[config.mk]
export PLATFORM = ihp-sg13g2
export DESIGN_NAME = mux_scan_flat
export DESIGN_NICKNAME = d
export VERILOG_FILES = /design/src/rtl/mux_scan_if.sv /design/src/rtl/mux_scan.sv /design/src/flat_wrapper.sv
export SDC_FILE = /design/constraint.sdc
export NUM_CORES = 1
export LEC_CHECK = 0
export BUFFER_PORTS_ARGS = -buffer_cell sg13g2_buf_2
export CORE_UTILIZATION = 50
export DETAILED_ROUTE_END_ITERATION = 10
export PLACE_DENSITY_LB_ADDON = 0.05
export SYNTH_ARGS = -nofsm -noshare
export SYNTH_HDL_FRONTEND = slang
export SYNTH_SLANG_ARGS = --single-unit
[constraint.sdc]
create_clock -name clk -period 2.2 [get_ports clk]
set_clock_uncertainty 0.05 [all_clocks]
set_input_delay 0.66 -clock clk [delete_from_list [all_inputs] [get_ports clk]]
set_output_delay 0.66 -clock clk [all_outputs]
set_load 0.01 [all_outputs]
[src/rtl/mux_scan_if.sv]
// Bus bundle for mux_scan: capture controls and channel data in, registered selection out.
// The master drives the controls and data. The slave (the selector) returns the captured sample.
interface mux_scan_if #(
   parameter int WIDTH    = 8,
   parameter int CHANNELS = 4,
   parameter int SEL_W    = 2
);
   logic                      en;
   logic                      mode;
   logic [SEL_W-1:0]          sel;
   logic [CHANNELS-1:0]       skip_mask;
   logic [CHANNELS*WIDTH-1:0] din;
   logic [WIDTH-1:0]          dout;
   logic [SEL_W-1:0]          dout_ch;
   logic                      dout_valid;
   logic                      scan_wrap;

   modport master (
      output en, mode, sel, skip_mask, din,
      input  dout, dout_ch, dout_valid, scan_wrap
   );

   modport slave (
      input  en, mode, sel, skip_mask, din,
      output dout, dout_ch, dout_valid, scan_wrap
   );
endinterface

[src/rtl/mux_scan.sv]
// mux_scan: registered N-channel selector with a manual select mode and a masked round-robin scan.
// Every capture registers the data, its channel number and a one-cycle valid strobe.
module mux_scan #(
   parameter int WIDTH    = 8,
   parameter int CHANNELS = 4,
   parameter int SEL_W    = 2
) (
   input  logic      clk,
   input  logic      rst_n,
   mux_scan_if.slave bus
);
   typedef struct packed {
      logic             found;
      logic [SEL_W-1:0] ch;
      logic             wrap;
   } pick_t;

   logic [WIDTH-1:0] ch_data [CHANNELS];

   logic [WIDTH-1:0] dout_p1;
   logic [SEL_W-1:0] ch_p1;
   logic             vld_p1;
   logic             wrap_p1;
   logic [SEL_W-1:0] ptr_p1;

   pick_t            pick_p0;
   logic             sel_ok_p0;
   logic             cap_p0;
   logic [SEL_W-1:0] cap_ch_p0;
   logic             wrap_p0;
   logic [SEL_W-1:0] ptr_nxt_p0;

   // An out-of-range pointer restarts the scan at channel 0.
   function automatic logic [SEL_W-1:0] norm_ptr(input logic [SEL_W-1:0] p);
      if ({1'b0, p} >= (SEL_W+1)'(CHANNELS)) return '0;
      return p;
   endfunction

   function automatic logic [SEL_W-1:0] next_ch(input logic [SEL_W-1:0] c);
      if ({1'b0, c} == (SEL_W+1)'(CHANNELS - 1)) return '0;
      return c + 1'b1;
   endfunction

   // First unmasked channel at or after start (circular). wrap is set when that
   // channel is the highest unmasked one, i.e. it closes the current lap.
   function automatic pick_t scan_pick(input logic [SEL_W-1:0]    start,
                                       input logic [CHANNELS-1:0] mask);
      pick_t          r;
      logic [SEL_W:0] sum;
      logic [SEL_W-1:0] idx;
      r = '0;
      for (int i = 0; i < CHANNELS; i++) begin
         sum = {1'b0, start} + (SEL_W+1)'(i);
         if (sum >= (SEL_W+1)'(CHANNELS)) sum = sum - (SEL_W+1)'(CHANNELS);
         idx = sum[SEL_W-1:0];
         if (!r.found && !mask[idx]) begin
            r.found = 1'b1;
            r.ch    = idx;
         end
      end
      r.wrap = r.found;
      for (int k = 0; k < CHANNELS; k++) begin
         if (!mask[k] && ((SEL_W+1)'(k) > {1'b0, r.ch})) r.wrap = 1'b0;
      end
      return r;
   endfunction

   for (genvar k = 0; k < CHANNELS; k++) begin : g_ch
      assign ch_data[k] = bus.din[k*WIDTH +: WIDTH];
   end

   // Stage p0: decide what (if anything) is captured this cycle.
   always_comb begin
      pick_p0    = scan_pick(norm_ptr(ptr_p1), bus.skip_mask);
      sel_ok_p0  = ({1'b0, bus.sel} < (SEL_W+1)'(CHANNELS));
      cap_p0     = 1'b0;
      cap_ch_p0  = '0;
      wrap_p0    = 1'b0;
      ptr_nxt_p0 = ptr_p1;
      if (bus.en) begin
         if (bus.mode) begin
            if (pick_p0.found) begin
               cap_p0     = 1'b1;
               cap_ch_p0  = pick_p0.ch;
               wrap_p0    = pick_p0.wrap;
               ptr_nxt_p0 = next_ch(pick_p0.ch);
            end
         end else if (sel_ok_p0) begin
            cap_p0    = 1'b1;
            cap_ch_p0 = bus.sel;
         end
      end
   end

   // Stage p1: registered outputs and scan pointer.
   always_ff @(posedge clk or negedge rst_n) begin
      if (!rst_n) begin
         dout_p1 <= '0;
         ch_p1   <= '0;
         vld_p1  <= 1'b0;
         wrap_p1 <= 1'b0;
         ptr_p1  <= '0;
      end else begin
         vld_p1  <= cap_p0;
         wrap_p1 <= wrap_p0;
         ptr_p1  <= ptr_nxt_p0;
         if (cap_p0) begin
            dout_p1 <= ch_data[cap_ch_p0];
            ch_p1   <= cap_ch_p0;
         end
      end
   end

   assign bus.dout       = dout_p1;
   assign bus.dout_ch    = ch_p1;
   assign bus.dout_valid = vld_p1;
   assign bus.scan_wrap  = wrap_p1;
endmodule

[src/flat_wrapper.sv]
// flat-port wrapper written by rule: the top's interface ports become plain ports
module mux_scan_flat 
#(
   parameter int WIDTH    = 8,
   parameter int CHANNELS = 4,
   parameter int SEL_W    = 2
)
  (clk, rst_n, bus_en, bus_mode, bus_sel, bus_skip_mask, bus_din, bus_dout, bus_dout_ch, bus_dout_valid, bus_scan_wrap);
  mux_scan_if #(.WIDTH(WIDTH), .CHANNELS(CHANNELS), .SEL_W(SEL_W)) bus_i ();
  input  logic clk;
  input  logic rst_n;
  input wire logic [$bits(bus_i.en)-1:0] bus_en;
  input wire logic [$bits(bus_i.mode)-1:0] bus_mode;
  input wire logic [$bits(bus_i.sel)-1:0] bus_sel;
  input wire logic [$bits(bus_i.skip_mask)-1:0] bus_skip_mask;
  input wire logic [$bits(bus_i.din)-1:0] bus_din;
  output wire logic [$bits(bus_i.dout)-1:0] bus_dout;
  output wire logic [$bits(bus_i.dout_ch)-1:0] bus_dout_ch;
  output wire logic [$bits(bus_i.dout_valid)-1:0] bus_dout_valid;
  output wire logic [$bits(bus_i.scan_wrap)-1:0] bus_scan_wrap;
  assign bus_i.en = bus_en;
  assign bus_i.mode = bus_mode;
  assign bus_i.sel = bus_sel;
  assign bus_i.skip_mask = bus_skip_mask;
  assign bus_i.din = bus_din;
  assign bus_dout = bus_i.dout;
  assign bus_dout_ch = bus_i.dout_ch;
  assign bus_dout_valid = bus_i.dout_valid;
  assign bus_scan_wrap = bus_i.scan_wrap;
  mux_scan #(.WIDTH(WIDTH), .CHANNELS(CHANNELS), .SEL_W(SEL_W)) u_core (.clk(clk), .rst_n(rst_n), .bus(bus_i));
endmodule
Word level (Yosys, flattened, before mapping)
Index checks and enable logic that the tools add are counted.

storage, ports and cells
  bits in registers = 14
  output and inout bits = 12
  logic and storage cells = 80

cells by class
  $add $sub $neg = 8
  $lt $le $gt $ge = 12
  eq/ne operators = 1
  muxes and demuxes = 37
  bitwise gates (word level) = 1
  reductions and logical operators = 16

operators with widths
  kind                                                                    number
  2-bit 2-to-1 mux                                                        9
  1-bit 2-to-1 mux                                                        17
  8-bit binary-select mux with 2-bit select                               1
  8-bit 2-to-1 mux                                                        2
  3-bit >= comparator (second input constant)                             4
  2-bit by 3-bit < comparator with 1-bit output (second input constant)   4
  3-bit 2-to-1 mux                                                        4
  1-bit zero test                                                         9
  1-bit binary-select mux with 2-bit select                               4
  2-bit by 1-bit subtractor with 2-bit output (second input constant)     4
  2-bit by 2-bit adder with 3-bit output (second input constant)          2
  1-bit logical AND                                                       6
  2-bit > comparator (first input constant)                               2
  2-bit by 1-bit adder with 3-bit output (second input constant)          1
  2-bit by 3-bit >= comparator with 1-bit output (second input constant)  1
  2-bit NOT with 3-bit output                                             1
  3-bit AND reduction                                                     1
  2-bit by 1-bit adder with 2-bit output (second input constant)          1
  2-bit == test (second input constant)                                   1
  1-bit by 2-bit > comparator with 1-bit output (first input constant)    1

Longest topological paths before layout
Gate-level depths: netlist (run 1).

  depth after elaboration = 22
  gate-level depth with buffers = 7
  gate-level depth less buffers = 5

Least setup slack after synthesis (run 1)
Ideal clock, no wire load.

  kind = input port to flip-flop
  start = in bus_skip_mask[0]
  end = reg u_core.dout_p1[0] (netlist: u_core.bus.dout[0])
  library setup time = 0.134 ns
  data arrival time = 1.386 ns
  data required time = 2.016 ns
  setup slack = 0.630 ns
  stages on the path = 7
  buffers on the path = 2
  cells stage by stage = nand2b_1 a21o_1 buf_4 a21o_1 buf_2 a221oi_1 a221oi_1

between the ends
  cells in the longest elaborated chain, start to end = 19
  elaborated cells between the ends (all ways) = 31
  classes of those cells = 21 x mux; 1 x bitwise; 9 x reduce/logical

RTL lines
  what                                                  RTL line            source
  from (decl)                                           flat_wrapper.sv:15  input wire logic [$bits(bus_i.skip_mask)-1:0] bus_skip_mask;
  1-bit binary-select mux with 2-bit select             mux_scan.sv:56      if (!r.found && !mask[idx]) begin
  1-bit 2-to-1 mux (implied by the code)                mux_scan.sv:56
  3-bit 2-to-1 mux                                      mux_scan.sv:56
  1-bit zero test                                       mux_scan.sv:56
  1-bit logical AND                                     mux_scan.sv:56
  3-bit 2-to-1 mux                                      mux_scan.sv:56
  1-bit zero test                                       mux_scan.sv:56
  1-bit logical AND                                     mux_scan.sv:56
  [... 2 more ...]                                      n/a
  1-bit logical AND                                     mux_scan.sv:56
  3-bit 2-to-1 mux *                                    mux_scan.sv:56
  2-bit 2-to-1 mux                                      mux_scan.sv:82      if (pick_p0.found) begin
  2-bit 2-to-1 mux                                      mux_scan.sv:81      if (bus.mode) begin
  2-bit 2-to-1 mux                                      mux_scan.sv:80      if (bus.en) begin
  2-bit NOT with 3-bit output (implied by the code)     mux_scan.sv:108     dout_p1 <= ch_data[cap_ch_p0];
  8-bit binary-select mux with 2-bit select             mux_scan.sv:108
  8-bit 2-to-1 mux (implied by the code) (2 in series)  mux_scan.sv:108
  to (signal assigned)                                  mux_scan.sv:108
  to (decl)                                             mux_scan.sv:20      logic [WIDTH-1:0] dout_p1;

Every way passes the cells marked *; elsewhere a longest branch is shown, timed or not. The select of a mux whose other input is x is not followed.
A chain may end at the register's enable or synchronous reset.

Final worst setup path (run 1)
Same ends and word-level chain as after synthesis.

==> impl_metrics.py, run 1 <==
metrics = {
    "timing": {
        "fin_tns_setup_ns": 0,
        "hold_ws_ns": 0.2758,
        "finalHoldViolations": 0,
        "slew_viol_final": 0,
        "drv_fanout": 0,
        "setup_viol": 0,
        "period_share": 0.7559,
        "period_minus_slack_ns": 1.663,
        "max_slew.worst_pin.slew_ns": 0.3407,
        "fmax_mhz": 601.3,
        "slew_headroom": 0.8641,
        "grt_setup_unrepaired": "no",
    },
    "detailed_routing": {
        "metal4WireLength_microns": 339,
        "wl_per_cell_microns": 25.78,
        "vias": 1416,
        "drt-metal2-wl_microns": 2883,
        "wirelength_microns": 5724,
        "first_iter_violations": 142,
        "route.detailed.drc": 0,
        "firstDrtPassIters": 4,
        "dr_wl_metal3_microns": 2502,
        "antenna_left": 0,
        "viasPerCell": 6.378,
    },
    "floorplanning": {
        "die_area_sq_um": 9942,
        "die-height_microns": 99.71,
        "core_area_sq_um": 3890,
        "start_util": 0.5382,
        "fp.dieW_microns": 99.71,
        "n_tap_cell": 0,
        "fp-row-count": 16,
        "io_pins": 54,
    },
    "synthesis": {
        "syn-instance-count": 162,
        "synth_cell_types": 25,
        "synthMuxAreaShare": 0,
        "synthesis.area_sq_um": 2094,
        "synthesis.nets": 204,
        "synth-xor-area-share": 0.006933,
        "synth-seq-cells": 14,
        "yosysWarnings": 1,
        "yosysSeqAreaShare": 0.3276,
        "synth_simple_gate_area_frac": 0.2860,
        "synth_compound_area_frac": 0.2764,
        "syn_area_per_cell_sq_um": 12.92,
        "synth_comb_area_leader": "simple AND/OR/NAND/NOR gates",
    },
    "cts": {
        "holdBufCountCts": 0,
        "clk_pin_slew_ns": 0.08,
        "post_cts_resized": 0,
        "cts_tree": "built",
        "cts_setup_buffers": 0,
        "cts_buffers": 3,
        "cts_root_buffer": "buf_2",
        "clk_latency_ns": 0.18,
        "clock_path_buffers": 2,
        "ctsHtreeMaxLevel": 1,
        "clock_sink_count": 14,
    },
    "placement": {
        "postPlaceCellArea_sq_um": 2591,
        "portBuffers": 53,
        "gp_congestion": 0.5355,
        "dp_cells": 219,
        "dp_hpwl_microns": 4704,
    },
    "setup_path": {
        "r2r_cells": 6,
        "crit_required_ns": 2.19,
        "crit_type": "in -> reg",
        "endpoint_kind": "flop",
        "critPathLaunchType": "input pin",
        "cp_data_arrival_time_ns": 1.65,
        "cp_max_fo": 5,
    },
    "global_routing": {
        "track_usage": 0.08277,
        "grt_max_degree": 9,
        "antenna_found_initial": 0,
        "overflow": 0,
        "grt_pass1_wl_microns": 8956,
        "first_global_vias": 1377,
    },
    "cells_and_area": {
        "syn_to_final_growth_pct": 25.04,
        "finalNonFillerCells": 222,
        "final_common_cell": "buf_2",
        "final_cell_mix": "buf_2 (56), inv_1 (24), a221oi_1 (24)",
        "nNetsFinal": 266,
        "drive_above_1_share": 0.2703,
        "num_antenna_cells": 0,
        "fin_area_sq_um": 2618,
    },
    "hold_path": {
        "hold_depth": 2,
        "min_path_type": "reg -> reg",
    },
    "run": {
        "drv_cap": 0,
    },
    "run_status": {
        "status": "completed",
    },
    "power_and_ir_drop": {
        "leakage_uw": 0.08990,
        "power_uw": 768.1,
        "p_per_area_nw_per_um2": 293.4,
        "ir_drop_mv": 6.899,
    },
}
final timing paths:
check	from	endpoint	slack, ns
setup / recovery	bus_skip_mask[0]	u_core.bus.dout[0]	0.54
hold / removal	u_core.bus.dout_ch[0]	u_core.bus.dout_ch[0]	0.28
setup reg to reg	u_core.ptr_p1[1]	u_core.bus.dout[0]	0.80
hold reg to reg	u_core.bus.dout_ch[0]	u_core.bus.dout_ch[0]	0.28
max in group asynchronous	rst_n	u_core.bus.dout[6]	1.17
min in group asynchronous	rst_n	u_core.ptr_p1[0]	0.64
per-layer routing:
layer / vias up / track usage / part of all wire
Metal1: 719 / - / -
Metal2: 639 / 0.2218 / 0.50
Metal3: 58 / 0.1219 / 0.44
Metal4: 0 / 0 / 0.059
Metal5: - / 0 / 0
report_power, final:
group          internal, uW  switching (uW)
sequential              408            24.1
combinational           112             145
clock                  27.6            51.4
total                   548             220
flip-flops by register name, summed over array words and instances, names as in the netlist:
name / flops
u_core.bus.dout: 8
u_core.bus.dout_ch: 2
u_core.ptr_p1: 2
u_core.bus.dout_valid: 1
u_core.bus.scan_wrap: 1
cell families after synthesis:
logic type,after synthesis
flops,14
xor+xnor,1
buf+inv,34
compound gates,47
simple gates,66
layout make-up:
type	count	area, sq um
multi-input cells	114	1192
fillers	229	1272
clock buffers	3	27.22
inverters	24	130.6
flip-flops and latches	14	685.8
repair buffers	67	582.4
cell usage after synthesis:
library cell	instances	area, sq um
nand3_1	16	145.2
buf_4	1	14.52
a22oi_1	2	21.70
and3_1	1	12.70
dfrbpq_1	14	685.8
a21oi_2	2	29.03
nor4_2	1	21.77
o21ai_1	15	136.1
nand4_1	1	10.89
and2_1	11	99.79
xnor2_1	1	14.52
a21oi_1	2	18.14
a21o_1	2	25.40
nor2b_1	2	18.14
nand2b_1	5	45.36
buf_1	6	43.55
buf_2	3	27.22
nor3_1	10	90.72
or4_1	1	14.52
nand3b_1	1	12.70
nand2_1	6	43.55
a221oi_1	24	348.4
nor2_1	10	72.58
nand2_2	1	10.89
inv_1	24	130.6
metrics by stage:
step                setup WS (ns)  utilization
detailed placement         0.3687       0.6660
floorplan                  0.6302            -
global route               0.4370       0.6730
CTS                        0.5624       0.6730
finish                     0.5369       0.6730
global placement           0.4261       0.6660
worst max-delay path, cell delays in order:
cell	delay, ns
buf_2	0.07
nand2b_1	0.10
a21oi_2	0.09
nor4_2	0.26
buf_1	0.19
a221oi_1	0.11
a221oi_1	0.17
Note: power is estimated with default switching activity, not from simulation.
==> inputs of run 2 (changes only) <==
--- a/config.mk
+++ b/config.mk
@@ -5,8 +5,10 @@
 export SDC_FILE = /design/constraint.sdc
 export NUM_CORES = 1
 export LEC_CHECK = 0
+export ABC_AREA = 1
 export BUFFER_PORTS_ARGS = -buffer_cell sg13g2_buf_2
-export CORE_UTILIZATION = 50
+export CORE_ASPECT_RATIO = 1.2
+export CORE_UTILIZATION = 46
 export DETAILED_ROUTE_END_ITERATION = 10
 export PLACE_DENSITY_LB_ADDON = 0.05
 export SYNTH_ARGS = -nofsm -noshare
==> constraint.sdc (replaced) <==
create_clock -name clk -period 1.4 [get_ports clk]
set_clock_uncertainty 0.05 [all_clocks]
set_input_delay 0.42 -clock clk [delete_from_list [all_inputs] [get_ports clk]]
set_output_delay 0.42 -clock clk [all_outputs]
set_load 0.01 [all_outputs]
==> impl_metrics.py, run 2 <==
metrics = {
    "power_and_ir_drop": {
        "p_int_uw": 1642,
        "p_switching_uw": 947.2,
        "p_clk_frac": 0.060,
        "leakage_uw": 0.09744,
        "combPwrFrac": 0.611,
        "ir_drop_mv": 5.803,
        "power_frac_seq": 0.329,
        "switching_share": 0.3658,
        "p_per_area_nw_per_um2": 788.8,
    },
    "cts": {
        "cts_tree": "built",
        "cts_root_buffer": "buf_4",
        "ctsHtreeMaxLevel": 1,
        "clk_pin_slew_ns": 0.05,
        "clock_sink_count": 14,
        "clock_path_buffers": 2,
        "cts_buffers": 3,
        "clk_latency_ns": 0.17,
    },
    "setup_path": {
        "critPathLaunchType": "flop",
        "crit_required_ns": 1.41,
        "cp_data_arrival_time_ns": 1.56,
        "cp_max_fo": 8,
        "crit_type": "reg -> reg",
        "endpoint_kind": "flop",
    },
    "cells_and_area": {
        "final_common_cell": "buf_2",
        "largest_register_ffs": 8,
        "final_cell_mix": "buf_2 (57), nand2_1 (38), nand3_1 (36)",
        "fin_area_sq_um": 3282,
        "num_antenna_cells": 0,
        "drive_above_1_share": 0.3838,
        "nNetsFinal": 341,
        "syn_to_final_growth_pct": 50.00,
        "fill_cells": 239,
    },
    "run": {
        "drv_cap": 0,
    },
    "detailed_routing": {
        "firstDrtPassIters": 4,
        "viasPerCell": 4.842,
        "first_iter_violations": 101,
        "wirelength_microns": 5435,
        "route.detailed.drc": 0,
        "wl_per_cell_microns": 18.30,
        "vias": 1438,
        "antenna_left": 0,
    },
    "synthesis": {
        "ys_top_cells_by_count": "nand2_1 (50), inv_1 (39), nand3_1 (36), dfrbpq_1 (14), nand2_2 (13)",
        "synth-seq-cells": 14,
        "synthesis.area_sq_um": 2188,
        "synth_cell_types": 23,
        "syn-instance-count": 197,
        "yosysSeqAreaShare": 0.3134,
        "syn_area_per_cell_sq_um": 11.11,
        "synthesis.nets": 239,
        "synth_ff_type": "dfrbpq_1",
        "yosys.area.top_type_share": 0.3134,
        "synth.top_cells.by_area": "dfrbpq_1 (31%), nand2_1 (17%), nand3_1 (15%)",
        "synth.largest_area_cell": "dfrbpq_1",
        "yosysWarnings": 1,
        "synth_most_common_cell": "nand2_1",
    },
    "placement": {
        "dp_hpwl_microns": 4451,
        "gp_congestion": 0.5424,
        "post-place-ws_ns": -0.3363,
        "postPlaceCellArea_sq_um": 3012,
        "portBuffers": 53,
    },
    "global_routing": {
        "antenna_found_initial": 0,
        "first_global_vias": 1400,
        "overflow": 0,
        "track_usage": 0.07075,
        "grt_max_degree": 9,
        "grt_pass1_wl_microns": 8553,
    },
    "run_status": {
        "status": "finished, violations left",
        "violations": "setup timing",
    },
    "floorplanning": {
        "core_area_sq_um": 4482,
        "die_area_sq_um": 10830,
        "start_util": 0.4883,
        "die-height_microns": 110.6,
        "fp.dieW_microns": 97.96,
        "n_tap_cell": 0,
        "io_pins": 54,
        "fp-row-count": 19,
    },
    "timing": {
        "setup_ws_ns": -0.1522,
        "setup_viol": 12,
        "max_slew.worst_pin.slew_ns": 0.1495,
        "slew_viol_final": 0,
        "period_share": 1.109,
        "drv_fanout": 0,
        "slew_headroom": 0.9404,
        "period_minus_slack_ns": 1.552,
        "fmax_mhz": 644.2,
        "grt_setup_unrepaired": "yes",
        "finalHoldViolations": 0,
    },
    "hold_path": {
        "min_path_type": "reg -> reg",
    },
}
run 2: power groups by stage:
stage               registers (uW)  logic [uW]  clock network [uW]
floorplan                      876         759                   0
global placement               856        1330                   0
detailed placement             858        1350                   0
CTS                            853        1440                 160
global route                   863        1760                 174
finish                         851        1580                 155
run 2: what timing repair did:
item	in CTS	in global routing
hold buffers	0	0
resized for setup	10	17
setup buffers	8	10
pin swaps	13	16
setup endpoints to repair	14	14
run 2: logic make-up (layout without fill, tap and decap cells):
kind of cell           after synthesis  in the layout  share of synthesized area
buffers and inverters               46            146                     0.1410
flip-flops                          14             14                     0.3134
AND/OR/NAND/NOR                    119            119                     0.4619
AO/OA/AOI/OAI                       16             16                    0.07048
XOR/XNOR                             2              2                    0.01327
run 2: critical path, stage by stage, from the launching register on:
cell      delay [ns]
dfrbpq_1        0.19
buf_8           0.09
xnor2_1         0.13
buf_1           0.10
o21ai_1         0.13
nand3_1         0.10
nand2_1         0.06
nand2_2         0.06
nand2_2         0.06
nand2_2         0.10
buf_8           0.11
nand2b_1        0.04
nand3_1         0.08
nand2_1         0.06
nand2_1         0.05
nand2_1         0.03
run 2: final timing paths:
kind	startpoint	end	slack, ns	depth (start not counted)
max in group asynchronous	rst_n	u_core.bus.dout[4]	0.66	2
min reg2reg	u_core.bus.dout[2]	u_core.bus.dout[2]	0.24	2
min	u_core.bus.dout[2]	u_core.bus.dout[2]	0.24	2
max	u_core.ptr_p1[0]	u_core.bus.dout[6]	-0.15	15
min in group asynchronous	rst_n	u_core.ptr_p1[0]	0.42	1
max reg2reg	u_core.ptr_p1[0]	u_core.bus.dout[6]	-0.15	15
run 2: metrics by stage:
stage	instances	utilization	hold WS [ns]	setup TNS, ns	total power [uW]
finish	297	0.7324	0.2444	-1.214	2589
global route	297	0.7324	0.2646	-2.802	2792
CTS	290	0.7069	0.2471	-0.9213	2455
detailed placement	281	0.6721	0.2330	-3.956	2211
global placement	281	0.6721	0.2310	-3.172	2184
floorplan	197	-	0.2477	-1.132	1635
run 2: metal layers:
layer,global-route usage,vias to the layer above,wire [microns],share of wire
Metal5,0,-,0,0
Metal1,-,815,-,-
Metal2,0.2061,602,3380,0.62
Metal3,0.08959,21,1946,0.36
Metal4,0.001347,0,108,0.020
run 2: area by class of cell:
cell class                      count  area [sq um]  area share
Multi-Input combinational cell    137          1268      0.3864
Inverter                           40         250.4     0.07629
Timing Repair Buffer              103          1034      0.3151
Sequential cell                    14         685.8      0.2090
Clock buffer                        3         43.55     0.01327
